==> src/rtl/hash_op_scheduler.sv <==
// ============================================================================
// Module   : hash_op_scheduler
// Brief    : Round-robin front end for the cuckoo hash pipeline with a
//            same-key write scoreboard and a drain/flush sequence.
//            Optional hazard-stall statistics: define HASH_SCHED_STATS_EN.
// Revision : 1.0 - initial release
// ============================================================================
`default_nettype none

module hash_op_scheduler #(
  parameter int KEY_WIDTH  = 2,
  parameter int DATA_WIDTH = 4,
  parameter int NUM_REQ    = 3,
  parameter int PIPE_DEPTH = 2
) (
  input  logic                                clk,
  input  logic                                reset,
  input  logic [NUM_REQ-1:0]                  req_valid_i,
  input  logic [NUM_REQ-1:0][1:0]             req_op_i,
  input  logic [NUM_REQ-1:0][KEY_WIDTH-1:0]   req_key_i,
  input  logic [NUM_REQ-1:0][DATA_WIDTH-1:0]  req_data_i,
  output logic [NUM_REQ-1:0]                  req_ready_o,
  input  logic                                pipe_ready_i,
  output logic                                op_valid_o,
  output logic [1:0]                          op_o,
  output logic [KEY_WIDTH-1:0]                op_key_o,
  output logic [DATA_WIDTH-1:0]               op_data_o,
  output logic [$clog2(NUM_REQ)-1:0]          op_src_o,
  input  logic                                flush_i,
  output logic                                flush_done_o,
  output logic                                err_o,
  output logic [15:0]                         hazard_stall_cnt_o
);

  localparam int SRC_W = $clog2(NUM_REQ);

  localparam logic [1:0] c_OP_LOOKUP   = 2'b00;
  localparam logic [1:0] c_OP_INSERT   = 2'b01;
  localparam logic [1:0] c_OP_DELETE   = 2'b10;
  localparam logic [1:0] c_OP_RESERVED = 2'b11;

  typedef enum logic [1:0] {
    ST_RUN   = 2'd0,
    ST_DRAIN = 2'd1,
    ST_DONE  = 2'd2
  } state_t;

  state_t                               r_state;
  state_t                               w_state_nxt;
  logic [SRC_W-1:0]                     r_rr;
  logic [PIPE_DEPTH-1:0]                r_sb_valid;
  logic [PIPE_DEPTH-1:0][KEY_WIDTH-1:0] r_sb_key;

  logic                                 r_op_valid;
  logic [1:0]                           r_op;
  logic [KEY_WIDTH-1:0]                 r_op_key;
  logic [DATA_WIDTH-1:0]                r_op_data;
  logic [SRC_W-1:0]                     r_op_src;
  logic                                 r_err;

  logic [NUM_REQ-1:0]                   w_is_write;
  logic [NUM_REQ-1:0]                   w_hazard;
  logic [NUM_REQ-1:0]                   w_eligible;
  logic                                 w_issue_ok;
  logic [NUM_REQ-1:0]                   w_grant;
  logic                                 w_grant_any;
  logic [SRC_W-1:0]                     w_grant_idx;
  logic [SRC_W:0]                       w_pos;
  logic [1:0]                           w_sel_op;
  logic                                 w_issue;
  logic                                 w_sel_write;

  // Hazard check always uses the scoreboard as it stood before this edge's shift.
  for (genvar i = 0; i < NUM_REQ; i++) begin : g_req
    logic w_match;
    always_comb begin
      w_match = 1'b0;
      for (int j = 0; j < PIPE_DEPTH; j++) begin
        if (r_sb_valid[j] && (r_sb_key[j] == req_key_i[i])) begin
          w_match = 1'b1;
        end
      end
    end
    assign w_is_write[i] = (req_op_i[i] == c_OP_INSERT) || (req_op_i[i] == c_OP_DELETE);
    assign w_hazard[i]   = w_is_write[i] && w_match;
    assign w_eligible[i] = req_valid_i[i] && !w_hazard[i];
  end

  // Flush wins over any grant in the cycle it is seen.
  assign w_issue_ok = (r_state == ST_RUN) && pipe_ready_i && !flush_i;

  always_comb begin
    w_grant     = '0;
    w_grant_any = 1'b0;
    w_grant_idx = '0;
    w_pos       = '0;
    for (int k = 0; k < NUM_REQ; k++) begin
      w_pos = {1'b0, r_rr} + (SRC_W + 1)'(k);
      if (w_pos >= (SRC_W + 1)'(NUM_REQ)) begin
        w_pos = w_pos - (SRC_W + 1)'(NUM_REQ);
      end
      if (!w_grant_any && w_issue_ok && w_eligible[w_pos[SRC_W-1:0]]) begin
        w_grant_any                 = 1'b1;
        w_grant[w_pos[SRC_W-1:0]]   = 1'b1;
        w_grant_idx                 = w_pos[SRC_W-1:0];
      end
    end
  end

  assign req_ready_o = w_grant;
  assign w_sel_op    = req_op_i[w_grant_idx];
  assign w_issue     = w_grant_any && (w_sel_op != c_OP_RESERVED);
  assign w_sel_write = w_issue && (w_sel_op != c_OP_LOOKUP);

  always_comb begin
    w_state_nxt = r_state;
    case (r_state)
      ST_RUN:   if (flush_i) w_state_nxt = ST_DRAIN;
      ST_DRAIN: if (!(|r_sb_valid) && !r_op_valid) w_state_nxt = ST_DONE;
      ST_DONE:  w_state_nxt = flush_i ? ST_DRAIN : ST_RUN;
      default:  w_state_nxt = ST_RUN;
    endcase
  end

  always_ff @(posedge clk or negedge reset) begin
    if (!reset) begin
      r_state    <= ST_RUN;
      r_rr       <= '0;
      r_sb_valid <= '0;
      r_sb_key   <= '0;
      r_op_valid <= 1'b0;
      r_op       <= '0;
      r_op_key   <= '0;
      r_op_data  <= '0;
      r_op_src   <= '0;
      r_err      <= 1'b0;
    end else begin
      r_state <= w_state_nxt;
      r_err   <= w_grant_any && (w_sel_op == c_OP_RESERVED);
      if (w_grant_any) begin
        r_rr <= (w_grant_idx == SRC_W'(NUM_REQ - 1)) ? '0 : w_grant_idx + 1'b1;
      end
      if (pipe_ready_i) begin
        r_op_valid <= w_issue;
        if (w_issue) begin
          r_op      <= w_sel_op;
          r_op_key  <= req_key_i[w_grant_idx];
          r_op_data <= req_data_i[w_grant_idx];
          r_op_src  <= w_grant_idx;
        end
        for (int j = PIPE_DEPTH - 1; j > 0; j--) begin
          r_sb_valid[j] <= r_sb_valid[j-1];
          r_sb_key[j]   <= r_sb_key[j-1];
        end
        r_sb_valid[0] <= w_sel_write;
        r_sb_key[0]   <= req_key_i[w_grant_idx];
      end
    end
  end

  assign op_valid_o   = r_op_valid;
  assign op_o         = r_op;
  assign op_key_o     = r_op_key;
  assign op_data_o    = r_op_data;
  assign op_src_o     = r_op_src;
  assign err_o        = r_err;
  assign flush_done_o = (r_state == ST_DONE);

`ifdef HASH_SCHED_STATS_EN
  logic [15:0] r_stall_cnt;
  logic        w_stall_evt;

  assign w_stall_evt = (|(req_valid_i & w_hazard)) && pipe_ready_i && (r_state == ST_RUN);

  always_ff @(posedge clk or negedge reset) begin
    if (!reset) begin
      r_stall_cnt <= '0;
    end else if (w_stall_evt && (r_stall_cnt != 16'hFFFF)) begin
      r_stall_cnt <= r_stall_cnt + 16'd1;
    end
  end

  assign hazard_stall_cnt_o = r_stall_cnt;
`else
  assign hazard_stall_cnt_o = 16'd0;
`endif

endmodule

`default_nettype wire

==> config.mk <==
export PLATFORM = ihp-sg13g2
export DESIGN_NAME = hash_op_scheduler
export DESIGN_NICKNAME = d
export VERILOG_FILES = /design/src/rtl/hash_op_scheduler.sv
export SDC_FILE = /design/constraint.sdc
export NUM_CORES = 1
export LEC_CHECK = 0
export ABC_AREA = 0
export BUFFER_PORTS_ARGS = -buffer_cell sg13g2_buf_2
export CORE_UTILIZATION = 45
export CTS_CLUSTER_SIZE = 4
export DETAILED_ROUTE_END_ITERATION = 8
export PLACE_DENSITY = 0.74
export SLEW_MARGIN = 20
export SYNTH_ARGS = -nofsm -noshare
export SYNTH_HDL_FRONTEND = slang
export SYNTH_SLANG_ARGS = --single-unit
==> constraint.sdc <==
create_clock -name clk -period 2.7 [get_ports clk]
set_clock_uncertainty 0.15 [all_clocks]
set_input_delay 0.135 -clock clk [delete_from_list [all_inputs] [get_ports clk]]
set_output_delay 0.135 -clock clk [all_outputs]
set_load 0.01 [all_outputs]
==> key figures, run 1 <==
GRT
  – Antenna violations before repair: 0
  – Global-route wire length before repair: 8.63 mm
  – Number of global-route vias before repair: 1238
  – Largest net degree at the start of global routing: 9
  – Global Route Usage Sum: 0.0649
  – Gr ovfl total: 0

Critical path
  – CP Capture Type: flop
  – CP max stage delay: 0.37 ns
  – Req. time, crit path: 2.62 ns
  – Setup crit start kind: input pin
  – Critical-path top delay cell: a221oi_1
  – Crit path kind: in -> reg
  – Worst Path Arrival: 2.32 ns
  – CP cell instances: dlygate4sd3_1 > buf_2 > nor4_2 > nand4_1 > nor3_2 > nor2_2 > a221oi_1 > a21oi_2 > buf_1 > mux2_1
  – Peak fanout along the critical path: 8

Placement
  – Routability Congestion: 0.504
  – Hpwl dp: 4.80 mm
  – Place WS: 0.422 ns
  – Dpl cells: 206
  – PortBufs: 46

Detailed routing
  – Vias/cell: 5.58
  – Post-route ant nets: 0
  – Initial drt markers: 80
  – Routed vias: 1200
  – Routed Metal4 length: 74 um
  – WL Metal2: 3.47 mm
  – Drt pass-1 iters: 4
  – DRC: 0
  – Total wire length: 5.67 mm
  – DR WL Metal3: 2.12 mm
  – DR WL/cell: 26.4 um

Yosys
  – Commonest cells post-synth: dfrbpq_1 (22), buf_1 (18), mux2_1 (14), xnor2_1 (13), inv_1 (12)
  – Largest cells by area after synthesis: dfrbpq_1 (42%), mux2_1 (9.9%), xnor2_1 (7.4%)
  – Mapped Area: 2560 sq um
  – Post-synth top area share: 0.421
  – Post-synth cell types: 31
  – Post-synthesis mux area share: 0.0993
  – Synth Flop Type: dfrbpq_1
  – FF+latch count, synth: 22
  – Post-Syn Area per Cell: 16.1 sq um
  – Top-count cell post-synth: dfrbpq_1
  – Yosys warning count: 1
  – Xor and xnor area share after synthesis: 0.0908
  – Synth area leader: dfrbpq_1
  – Largest family of logic cells by synthesized area: simple AND/OR/NAND/NOR gates
  – Compound-Gate Fraction of Synth Area: 0.0986
  – Post-Syn Instances: 159
  – Register area share after synthesis: 0.421
  – Post-synthesis simple-gate area fraction: 0.186

STA
  – Final Worst Setup Slack: 0.301 ns
  – Max-fanout violation count: 0
  – Tightest Pin Transition: 0.407 ns
  – Final period utilization: 0.889
  – Final worst path period need: 2.40 ns
  – RSZ-0062 raised after global routing: no
  – Endpoints failing setup: 0
  – Hold Violations, Final: 0
  – Post-Route Setup TNS: 0 ns
  – Fin. max-slew vios: 0
  – Max-slew headroom: 0.838
  – Fmax: 417 MHz

Clock tree
  – Num Clock Sinks: 22
  – Clk Latency, worst-skew pair: 0.19 ns
  – Reg clk slew, reported paths: 0.05 ns
  – Hold buffers post-CTS: 2
  – Root buffer cell: buf_4
  – CTS tree: done
  – Setup Buffers After CTS: 0
  – H-tree depth: 2
  – Num CTS Buffers: 5
  – Clock tree buffer depth: 2
  – CTS resizes: 0

Final layout
  – # fillers: 312
  – Share of layout cells above drive strength 1: 0.265
  – Storage element area: 1080 sq um
  – Fin cells: 215
  – Final nets: 246
  – Multi-input logic area: 1210 sq um
  – Antenna diodes: 0
  – Area growth syn-to-layout: 20.2%

Die
  – Die W: 110 um
  – Core footprint: 5380 sq um
  – Row count: 19
  – Die area: 12200 sq um
  – Ports: 63
  – Starting Density: 0.476
  – Well Taps: 0
  – Die Ht: 110 um

Power
  – Lkg Pwr: 0.159 uW
  – Worst VDD drop: 2.34 mV
  – PD cells: 365 nW/um^2

Outcome
  – Status: completed

Worst hold path
  – Hold Crit Class: in -> reg

Flow run
  – Max-Cap Viols: 0
layout by cell type (no fill, tap or decap):
cell,count
xnor2_1,13
and4_1,4
nor2_2,1
nand3_1,3
nor2b_1,3
a21o_1,4
a21oi_1,8
inv_2,1
or4_1,1
dlygate4sd3_1,2
buf_1,6
nand4_1,6
a221oi_1,1
inv_1,14
nor3_2,1
nor3_1,5
nor4_2,1
nand2_1,5
inv_8,1
o21ai_1,11
nor4_1,2
dfrbpq_1,22
nand2b_1,10
xor2_1,3
tielo,16
and2_1,1
buf_4,5
a21oi_2,1
nor2_1,3
mux2_1,14
or2_1,1
buf_2,46
state kept, by name, summed over array words and instances, names as in the netlist:
name / flops
r_state: 2
op_o: 2
op_data_o: 4
r_sb_valid: 2
r_rr: 2
op_src_o: 2
err_o: 1
op_valid_o: 1
r_sb_key: 4
op_key_o: 2
critical path, delay by kind of cell:
kind            cells  cell delay (ns)
buf+inv             3             0.66
compound gates      2             0.51
mux                 1             0.18
simple gates        4             0.83
logic make-up (layout without fill, tap and decap cells):
group                  after synthesis  count (layout)
buffers and inverters               34              75
multiplexers                        14              14
flip-flops                          22              22
other                                1              16
XOR/XNOR                            16              16
AO/OA/AOI/OAI                       25              25
AND/OR/NAND/NOR                     47              47
layer usage:
layer / vias up / GRT usage / share of wire
Metal5: - / 0 / 0
Metal4: 0 / 0 / 0.013
Metal3: 20 / 0.0881 / 0.37
Metal2: 539 / 0.184 / 0.61
Metal1: 641 / - / -
per-stage QoR:
stage | total power, uW | utilization | instance area [sq um] | hold slack (ns)
floorplan | 854 | - | 2670 | 0.0820
global placement | 971 | 0.550 | 2960 | 0.133
detailed placement | 983 | 0.550 | 2960 | 0.145
CTS | 1130 | 0.572 | 3080 | 0.0334
global route | 1180 | 0.572 | 3080 | 0.0412
finish | 1120 | 0.572 | 3080 | 0.0401
layout make-up:
class / instances / area share
Clock buffer: 5 / 0.0236
Clock inverter: 2 / 0.00354
Inverter: 14 / 0.0295
Multi-Input combinational cell: 102 / 0.395
Sequential cell: 22 / 0.350
Tie cell: 16 / 0.0378
Timing Repair Buffer: 54 / 0.160
path summary, 6_finish.rpt:
path,start,endpoint,slack [ns],cells after the start
setup / recovery,flush_i,op_key_o[1]$_DFFE_PN0P_,0.30,10
hold / removal,req_op_i[2],op_src_o[0]$_DFFE_PN0P_,0.04,3
setup reg to reg,r_sb_key[1]$_DFFE_PN0P_,op_key_o[1]$_DFFE_PN0P_,0.39,10
hold reg to reg,op_valid_o$_DFFE_PN0P_,r_state[1]$_DFFE_PN0P_,0.15,1
max in group asynchronous,reset,r_sb_key[3]$_DFFE_PN0P_,1.56,4
min in group asynchronous,reset,err_o$_DFF_PN0_,0.34,2
power breakdown:
group          switching (uW)  internal (uW)
sequential               65.3            602
clock                    73.4           70.5
combinational             143            168
(Power assumes the default switching activity.)
==> run 2, diff against run 1 <==
- RECOVER_POWER: default -> 50
==> run 2 against run 1 <==
Routed wire length about the same. Combinational power is 5% lower. Clock power is essentially flat.
==> key figures, run 2 (synthesis results as in run 1) <==
Final layout
  – Antenna diodes: 0 (unchanged)
  – Storage element area: 1080 sq um (unchanged)
  – Multi-input logic area: 1210 sq um (unchanged)
  – Most frequent cells in the layout: buf_2 (31), dfrbpq_1 (22), buf_1 (21) (was buf_2 (46), dfrbpq_1 (22), tielo (16))
  – Area growth syn-to-layout: 19.1% (was 20.2%)
  – Share of layout cells above drive strength 1: 0.195 (was 0.265)
  – # fillers: 315 (was 312)
  – Final nets: 246 (unchanged)
  – Most common cell after layout, fill and taps aside: buf_2 (unchanged)

Critical path
  – CP cell instances: dlygate4sd3_1 > buf_1 > nor4_2 > nand4_1 > nor3_2 > nor2_2 > a221oi_1 > a21oi_2 > buf_1 > mux2_1 (was dlygate4sd3_1 > buf_2 > nor4_2 > nand4_1 > nor3_2 > nor2_2 > a221oi_1 > a21oi_2 > buf_1 > mux2_1)
  – FF-to-FF path depth: 10 (unchanged)
  – Req. time, crit path: 2.62 ns (about the same)
  – Reg-to-reg setup timing slack: 0.39 ns (about the same)
  – Critical path's top delay family: simple AND/OR/NAND/NOR gates (unchanged)
  – CP Capture Type: flop (unchanged)
  – Peak fanout along the critical path: 8 (unchanged)
  – Worst setup endpoint: op_data_o[2]$_DFFE_PN0P_ (was op_key_o[1]$_DFFE_PN0P_)
  – Most used cell, CP: buf_1
  – Worst Path Arrival: 2.34 ns (was 2.32 ns)
  – Crit path kind: in -> reg (unchanged)
  – Worst path bufs/invs: 3 (unchanged)
  – Critical R2R Capture: op_data_o[2]$_DFFE_PN0P_ (was op_key_o[1]$_DFFE_PN0P_)
  – Critical-path top delay cell: a221oi_1 (unchanged)
  – Crit path launch: flush_i (unchanged)
  – Setup crit start kind: input pin (unchanged)
  – FF-to-FF Start: r_sb_key[0]$_DFFE_PN0P_ (was r_sb_key[1]$_DFFE_PN0P_)
  – CP max stage delay: 0.38 ns (was 0.37 ns)
  – CP Depth: 10 (unchanged)

Die
  – Well Taps: 0 (unchanged)
  – Die W: 110 um (unchanged)
  – Die area: 12200 sq um (unchanged)
  – Starting Density: 0.476 (unchanged)
  – Core footprint: 5380 sq um (unchanged)
  – Die Ht: 110 um (unchanged)
  – Row count: 19 (unchanged)
  – Ports: 63 (unchanged)

STA
  – Fmax: 414 MHz (was 417 MHz)
  – Max-fanout violation count: 0 (unchanged)
  – Tightest Pin Transition: 0.410 ns (was 0.407 ns)
  – Hold Violations, Final: 0 (unchanged)
  – Max-slew headroom: 0.836 (was 0.838)
  – Final period utilization: 0.896 (was 0.889)
  – Final worst path period need: 2.42 ns (was 2.40 ns)
  – Post-Route Setup TNS: 0 ns (unchanged)
  – Endpoints failing setup: 0 (unchanged)
  – Fin. max-slew vios: 0 (unchanged)
  – RSZ-0062 raised after global routing: no (unchanged)

Placement
  – Hpwl dp: 4.80 mm (unchanged)
  – PortBufs: 46 (unchanged)
  – Routability Congestion: 0.504 (unchanged)

GRT
  – Number of global-route vias before repair: 1238 (unchanged)
  – Gr ovfl total: 0 (unchanged)
  – Global Route Usage Sum: 0.0649 (unchanged)
  – Antenna violations before repair: 0 (unchanged)
  – Global-route wire length before repair: 8.63 mm (unchanged)
  – Largest net degree at the start of global routing: 9 (unchanged)

Power
  – Comb power frac: 0.267 (was 0.277)
  – Int Pwr: 826 uW (was 841 uW)
  – Switch share: 0.253 (was 0.251)
  – Switching pwr: 280 uW (was 281 uW)
  – Sequential share of power: 0.603 (was 0.595)
  – Lkg Pwr: 0.159 uW (about the same)
  – Worst VDD drop: 2.06 mV (was 2.34 mV)
  – Tot Pwr: 1110 uW (was 1120 uW)
  – Clock Power Share: 0.130 (was 0.128)
  – PD cells: 363 nW/um^2 (was 365 nW/um^2)

Clock tree
  – CTS resizes: 0 (unchanged)
  – Clk Latency, worst-skew pair: 0.19 ns (about the same)
  – H-tree depth: 2 (unchanged)
  – Hold buffers post-CTS: 2 (unchanged)
  – Num CTS Buffers: 5 (unchanged)
  – Setup Buffers After CTS: 0 (unchanged)
  – Clock tree buffer depth: 2 (unchanged)
  – Num Clock Sinks: 22 (unchanged)
  – CTS tree: done (unchanged)
  – Reg clk slew, reported paths: 0.05 ns (about the same)
  – Root buffer cell: buf_4 (unchanged)

Detailed routing
  – Routed vias: 1211 (was 1200)
  – WL Metal2: 3.47 mm (about the same)
  – Initial drt markers: 81 (was 80)
  – DRC: 0 (unchanged)
  – Drt pass-1 iters: 4 (unchanged)
  – DR WL Metal3: 2.13 mm (was 2.12 mm)
  – Routed Metal4 length: 61 um (was 74 um)
  – Vias/cell: 5.63 (was 5.58)
  – Post-route ant nets: 0 (unchanged)
  – Total wire length: 5.66 mm (was 5.67 mm)
  – DR WL/cell: 26.3 um (was 26.4 um)

Outcome
  – Status: completed (unchanged)

Worst hold path
  – Hold Crit Class: in -> reg (unchanged)

Flow run
  – Max-Cap Viols: 0 (unchanged)
[run 2: routing by layer]
metal / up-vias / GRT usage / share of wire
Metal5: - / 0 / 0
Metal4: 0 / 0 / 0.011
Metal3: 24 / 0.0881 / 0.38
Metal2: 547 / 0.184 / 0.61
Metal1: 640 / - / -
[run 2: cell type report]
class,instances,area share
Multi-Input combinational cell,102,0.398
Sequential cell,22,0.354
Timing Repair Buffer,54,0.153
Tie cell,16,0.0381
Inverter,14,0.0298
Clock buffer,5,0.0238
Clock inverter,2,0.00357
[run 2: worst min path at each step]
stage | from | endpoint | cells past startpoint
2_1_floorplan | reset | err_o$_DFF_PN0_ | 0
3_3_place_gp | op_o[0]$_DFFE_PN0P_ | op_o[0]$_DFFE_PN0P_ | 2
3_5_place_dp | op_valid_o$_DFFE_PN0P_ | r_state[1]$_DFFE_PN0P_ | 1
4_1_cts | req_op_i[2] | op_src_o[0]$_DFFE_PN0P_ | 3
5_1_grt | req_op_i[2] | op_src_o[0]$_DFFE_PN0P_ | 3
6_report | req_op_i[2] | op_src_o[0]$_DFFE_PN0P_ | 3
[run 2: power groups by stage]
stage	clock network [uW]	registers, uW	logic [uW]
after global placement	0	667	304
after global routing	157	678	329
final	144	667	295
after detailed placement	0	672	311
after floorplan	0	669	185
after CTS	147	668	314
[run 2: worst reg2reg max path: stages (launching register included)]
cell      delay (ns)
dfrbpq_1        0.25
xnor2_1         0.12
nand4_1         0.18
and4_1          0.16
or4_1           0.31
inv_8           0.04
nor2_2          0.07
a221oi_1        0.38
a21oi_2         0.14
buf_1           0.20
mux2_1          0.18
[run 2: per-stage QoR]
stage                     hold WS [ns]   util  std cells  setup WS, ns  cell area, sq um
final                           0.0382  0.567        215         0.282              3050
after global routing            0.0412  0.567        215         0.122              3050
after CTS                       0.0334  0.572        215         0.333              3080
after detailed placement         0.145  0.550        206         0.422              2960
after global placement           0.133  0.550        206         0.517              2960
after floorplan                 0.0820      -        174         0.728              2670
==> run 3, diff against run 2 <==
- CORE_UTILIZATION: 45 -> 50
- HOLD_SLACK_MARGIN: default -> 0.1
- PLACE_DENSITY: 0.74 -> 0.81
==> run 3 against run 2 <==
Routed wire length is essentially flat. Power grew 0.29%. Sequential share of layout area shrank 1.1 points. Combinational power grew 2%. Largest cell class unchanged. Count of clock-buffer cells in the layout is the same. Critical path type unchanged. Highest routed layer unchanged.
==> key figures, run 3 (synthesis results as in run 1) <==
GRT
  – Largest net degree at the start of global routing: 9 (unchanged)
  – Global-route wire length before repair: 9.04 mm (was 8.63 mm)
  – Global Route Usage Sum: 0.0733 (was 0.0649)
  – Gr ovfl total: 0 (unchanged)
  – Number of global-route vias before repair: 1383 (was 1238)
  – Antenna violations before repair: 0 (unchanged)

Detailed routing
  – Vias/cell: 5.66 (was 5.63)
  – Total wire length: 5.66 mm (about the same)
  – DRC: 0 (unchanged)
  – Initial drt markers: 72 (was 81)
  – Drt pass-1 iters: 6 (was 4)
  – DR WL/cell: 25.6 um (was 26.3 um)
  – Routed vias: 1250 (was 1211)
  – Post-route ant nets: 0 (unchanged)

Critical path
  – Setup crit start kind: input pin (unchanged)
  – CP cell instances: dlygate4sd3_1 > buf_2 > inv_2 > nor4_2 > nand4_1 > or4_1 > inv_8 > nor2_2 > a221oi_1 > a21oi_2 > buf_1 > mux2_1 (was dlygate4sd3_1 > buf_1 > nor4_2 > nand4_1 > nor3_2 > nor2_2 > a221oi_1 > a21oi_2 > buf_1 > mux2_1)
  – Crit path kind: in -> reg (unchanged)
  – Critical-path top delay cell: a221oi_1 (unchanged)
  – CP Capture Type: flop (unchanged)
  – Critical path's top delay family: buffers and inverters (was simple AND/OR/NAND/NOR gates)
  – Peak fanout along the critical path: 8 (unchanged)
  – CP max stage delay: 0.35 ns (was 0.38 ns)
  – Worst Path Arrival: 2.27 ns (was 2.34 ns)
  – Req. time, crit path: 2.62 ns (about the same)
  – Worst path bufs/invs: 5 (was 3)

Placement
  – Dpl cells: 206 (unchanged)
  – PortBufs: 46 (unchanged)
  – Hpwl dp: 4.66 mm (was 4.80 mm)
  – Placed cell areas: 2960 sq um (unchanged)
  – Routability Congestion: 0.577 (was 0.504)

Final layout
  – Most common cell after layout, fill and taps aside: buf_2 (unchanged)
  – Most frequent cells in the layout: buf_2 (31), dfrbpq_1 (22), buf_1 (21) (unchanged)
  – Area growth syn-to-layout: 23.0% (was 19.1%)
  – Share of layout cells above drive strength 1: 0.190 (was 0.195)
  – Fin cells: 221 (was 215)
  – Post-layout util: 0.651 (was 0.567)
  – Final nets: 252 (was 246)
  – Final instance area: 3150 sq um (was 3050 sq um)
  – Antenna diodes: 0 (unchanged)

STA
  – Final period utilization: 0.872 (was 0.896)
  – Fin. max-slew vios: 0 (unchanged)
  – WHS: 0.106 ns (was 0.0382 ns)
  – Final worst path period need: 2.35 ns (was 2.42 ns)
  – Endpoints failing setup: 0 (unchanged)
  – Fmax: 425 MHz (was 414 MHz)
  – Post-Route Setup TNS: 0 ns (unchanged)
  – RSZ-0062 raised after global routing: no (unchanged)
  – Max-slew headroom: 0.846 (was 0.836)
  – Max-fanout violation count: 0 (unchanged)
  – Hold Violations, Final: 0 (unchanged)
  – Tightest Pin Transition: 0.387 ns (was 0.410 ns)

Die
  – Row count: 18 (was 19)
  – Ports: 63 (unchanged)
  – Die W: 107 um (was 110 um)
  – Starting Density: 0.529 (was 0.476)
  – Die area: 11300 sq um (was 12200 sq um)
  – Die Ht: 107 um (was 110 um)
  – Well Taps: 0 (unchanged)
  – Core footprint: 4830 sq um (was 5380 sq um)

Clock tree
  – Clock tree buffer depth: 2 (unchanged)
  – Num CTS Buffers: 5 (unchanged)
  – H-tree depth: 2 (unchanged)
  – CTS tree: done (unchanged)
  – Root buffer cell: buf_4 (unchanged)
  – Clk Latency, worst-skew pair: 0.19 ns (about the same)
  – Num Clock Sinks: 22 (unchanged)
  – Reg clk slew, reported paths: 0.04 ns (was 0.05 ns)
  – Setup Buffers After CTS: 0 (unchanged)
  – CTS resizes: 0 (unchanged)

Power
  – Switch share: 0.251 (was 0.253)
  – Clock Power Share: 0.126 (was 0.130)
  – Int Pwr: 830 uW (was 826 uW)
  – Comb power frac: 0.272 (was 0.267)
  – Worst VDD drop: 3.55 mV (was 2.06 mV)
  – Sequential share of power: 0.603 (about the same)
  – Switching pwr: 279 uW (was 280 uW)
  – PD cells: 352 nW/um^2 (was 363 nW/um^2)
  – Lkg Pwr: 0.123 uW (was 0.159 uW)

Flow run
  – Max-Cap Viols: 0 (unchanged)

Worst hold path
  – Hold Crit Class: in -> reg (unchanged)

Outcome
  – Status: completed (unchanged)
[run 3: cell types whose count changed in the layout (fill, tap and decap cells not counted), sizes merged]
cell / delta
dlygate4sd3: +6
[run 3: repair_timing]
| item | in CTS | in global routing |
|---|---|---|
| setup endpoints to repair | 0 | 0 |
| endpoints found under the hold margin | 16 | 0 |
| hold buffers | 8 | 0 |
[run 3: final timing paths]
check	from	end	slack [ns]	cells past startpoint
setup / recovery	pipe_ready_i	op_src_o[1]$_DFFE_PN0P_	0.35	12
hold / removal	req_data_i[6]	op_data_o[2]$_DFFE_PN0P_	0.11	4
setup reg to reg	r_sb_key[0]$_DFFE_PN0P_	op_src_o[1]$_DFFE_PN0P_	0.38	10
hold reg to reg	op_valid_o$_DFFE_PN0P_	r_state[1]$_DFFE_PN0P_	0.15	1
max in group asynchronous	reset	op_o[0]$_DFFE_PN0P_	1.48	4
min in group asynchronous	reset	r_sb_key[0]$_DFFE_PN0P_	0.43	2
[run 3: routing by layer]
| layer | track usage | wire length [um] |
|---|---|---|
| Metal5 | 0 | 0 |
| Metal4 | 0.00130 | 145 |
| Metal3 | 0.114 | 2490 |
| Metal2 | 0.187 | 3020 |
[run 3: per-stage QoR]
stage | setup slack [ns] | total power, uW
6_report | 0.346 | 1110
5_1_grt | 0.170 | 1170
4_1_cts | 0.367 | 1130
3_5_place_dp | 0.422 | 982
3_3_place_gp | 0.561 | 970
2_1_floorplan | 0.728 | 854
[run 3: tightest hold or removal path: cells and delay by family]
family | cells | cell delay, ns
AO/OA/AOI/OAI | 2 | 0.11
buffers and inverters | 1 | 0.05
multiplexers | 1 | 0.09
[run 3: power by group through the flow]
| stage | sequential, uW | combinational (uW) | clock (uW) |
|---|---|---|---|
| floorplan | 669 | 185 | 0 |
| global placement | 668 | 301 | 0 |
| detailed placement | 672 | 310 | 0 |
| CTS | 670 | 317 | 143 |
| global route | 680 | 337 | 155 |
| finish | 668 | 301 | 139 |
[run 3: cell type report]
type | count | area (sq um)
Clock buffer | 5 | 72.6
Clock inverter | 2 | 10.9
Fill cell | 256 | 1690
Inverter | 14 | 90.7
Multi-Input combinational cell | 102 | 1210
Sequential cell | 22 | 1080
Tie cell | 16 | 116
Timing Repair Buffer | 60 | 564
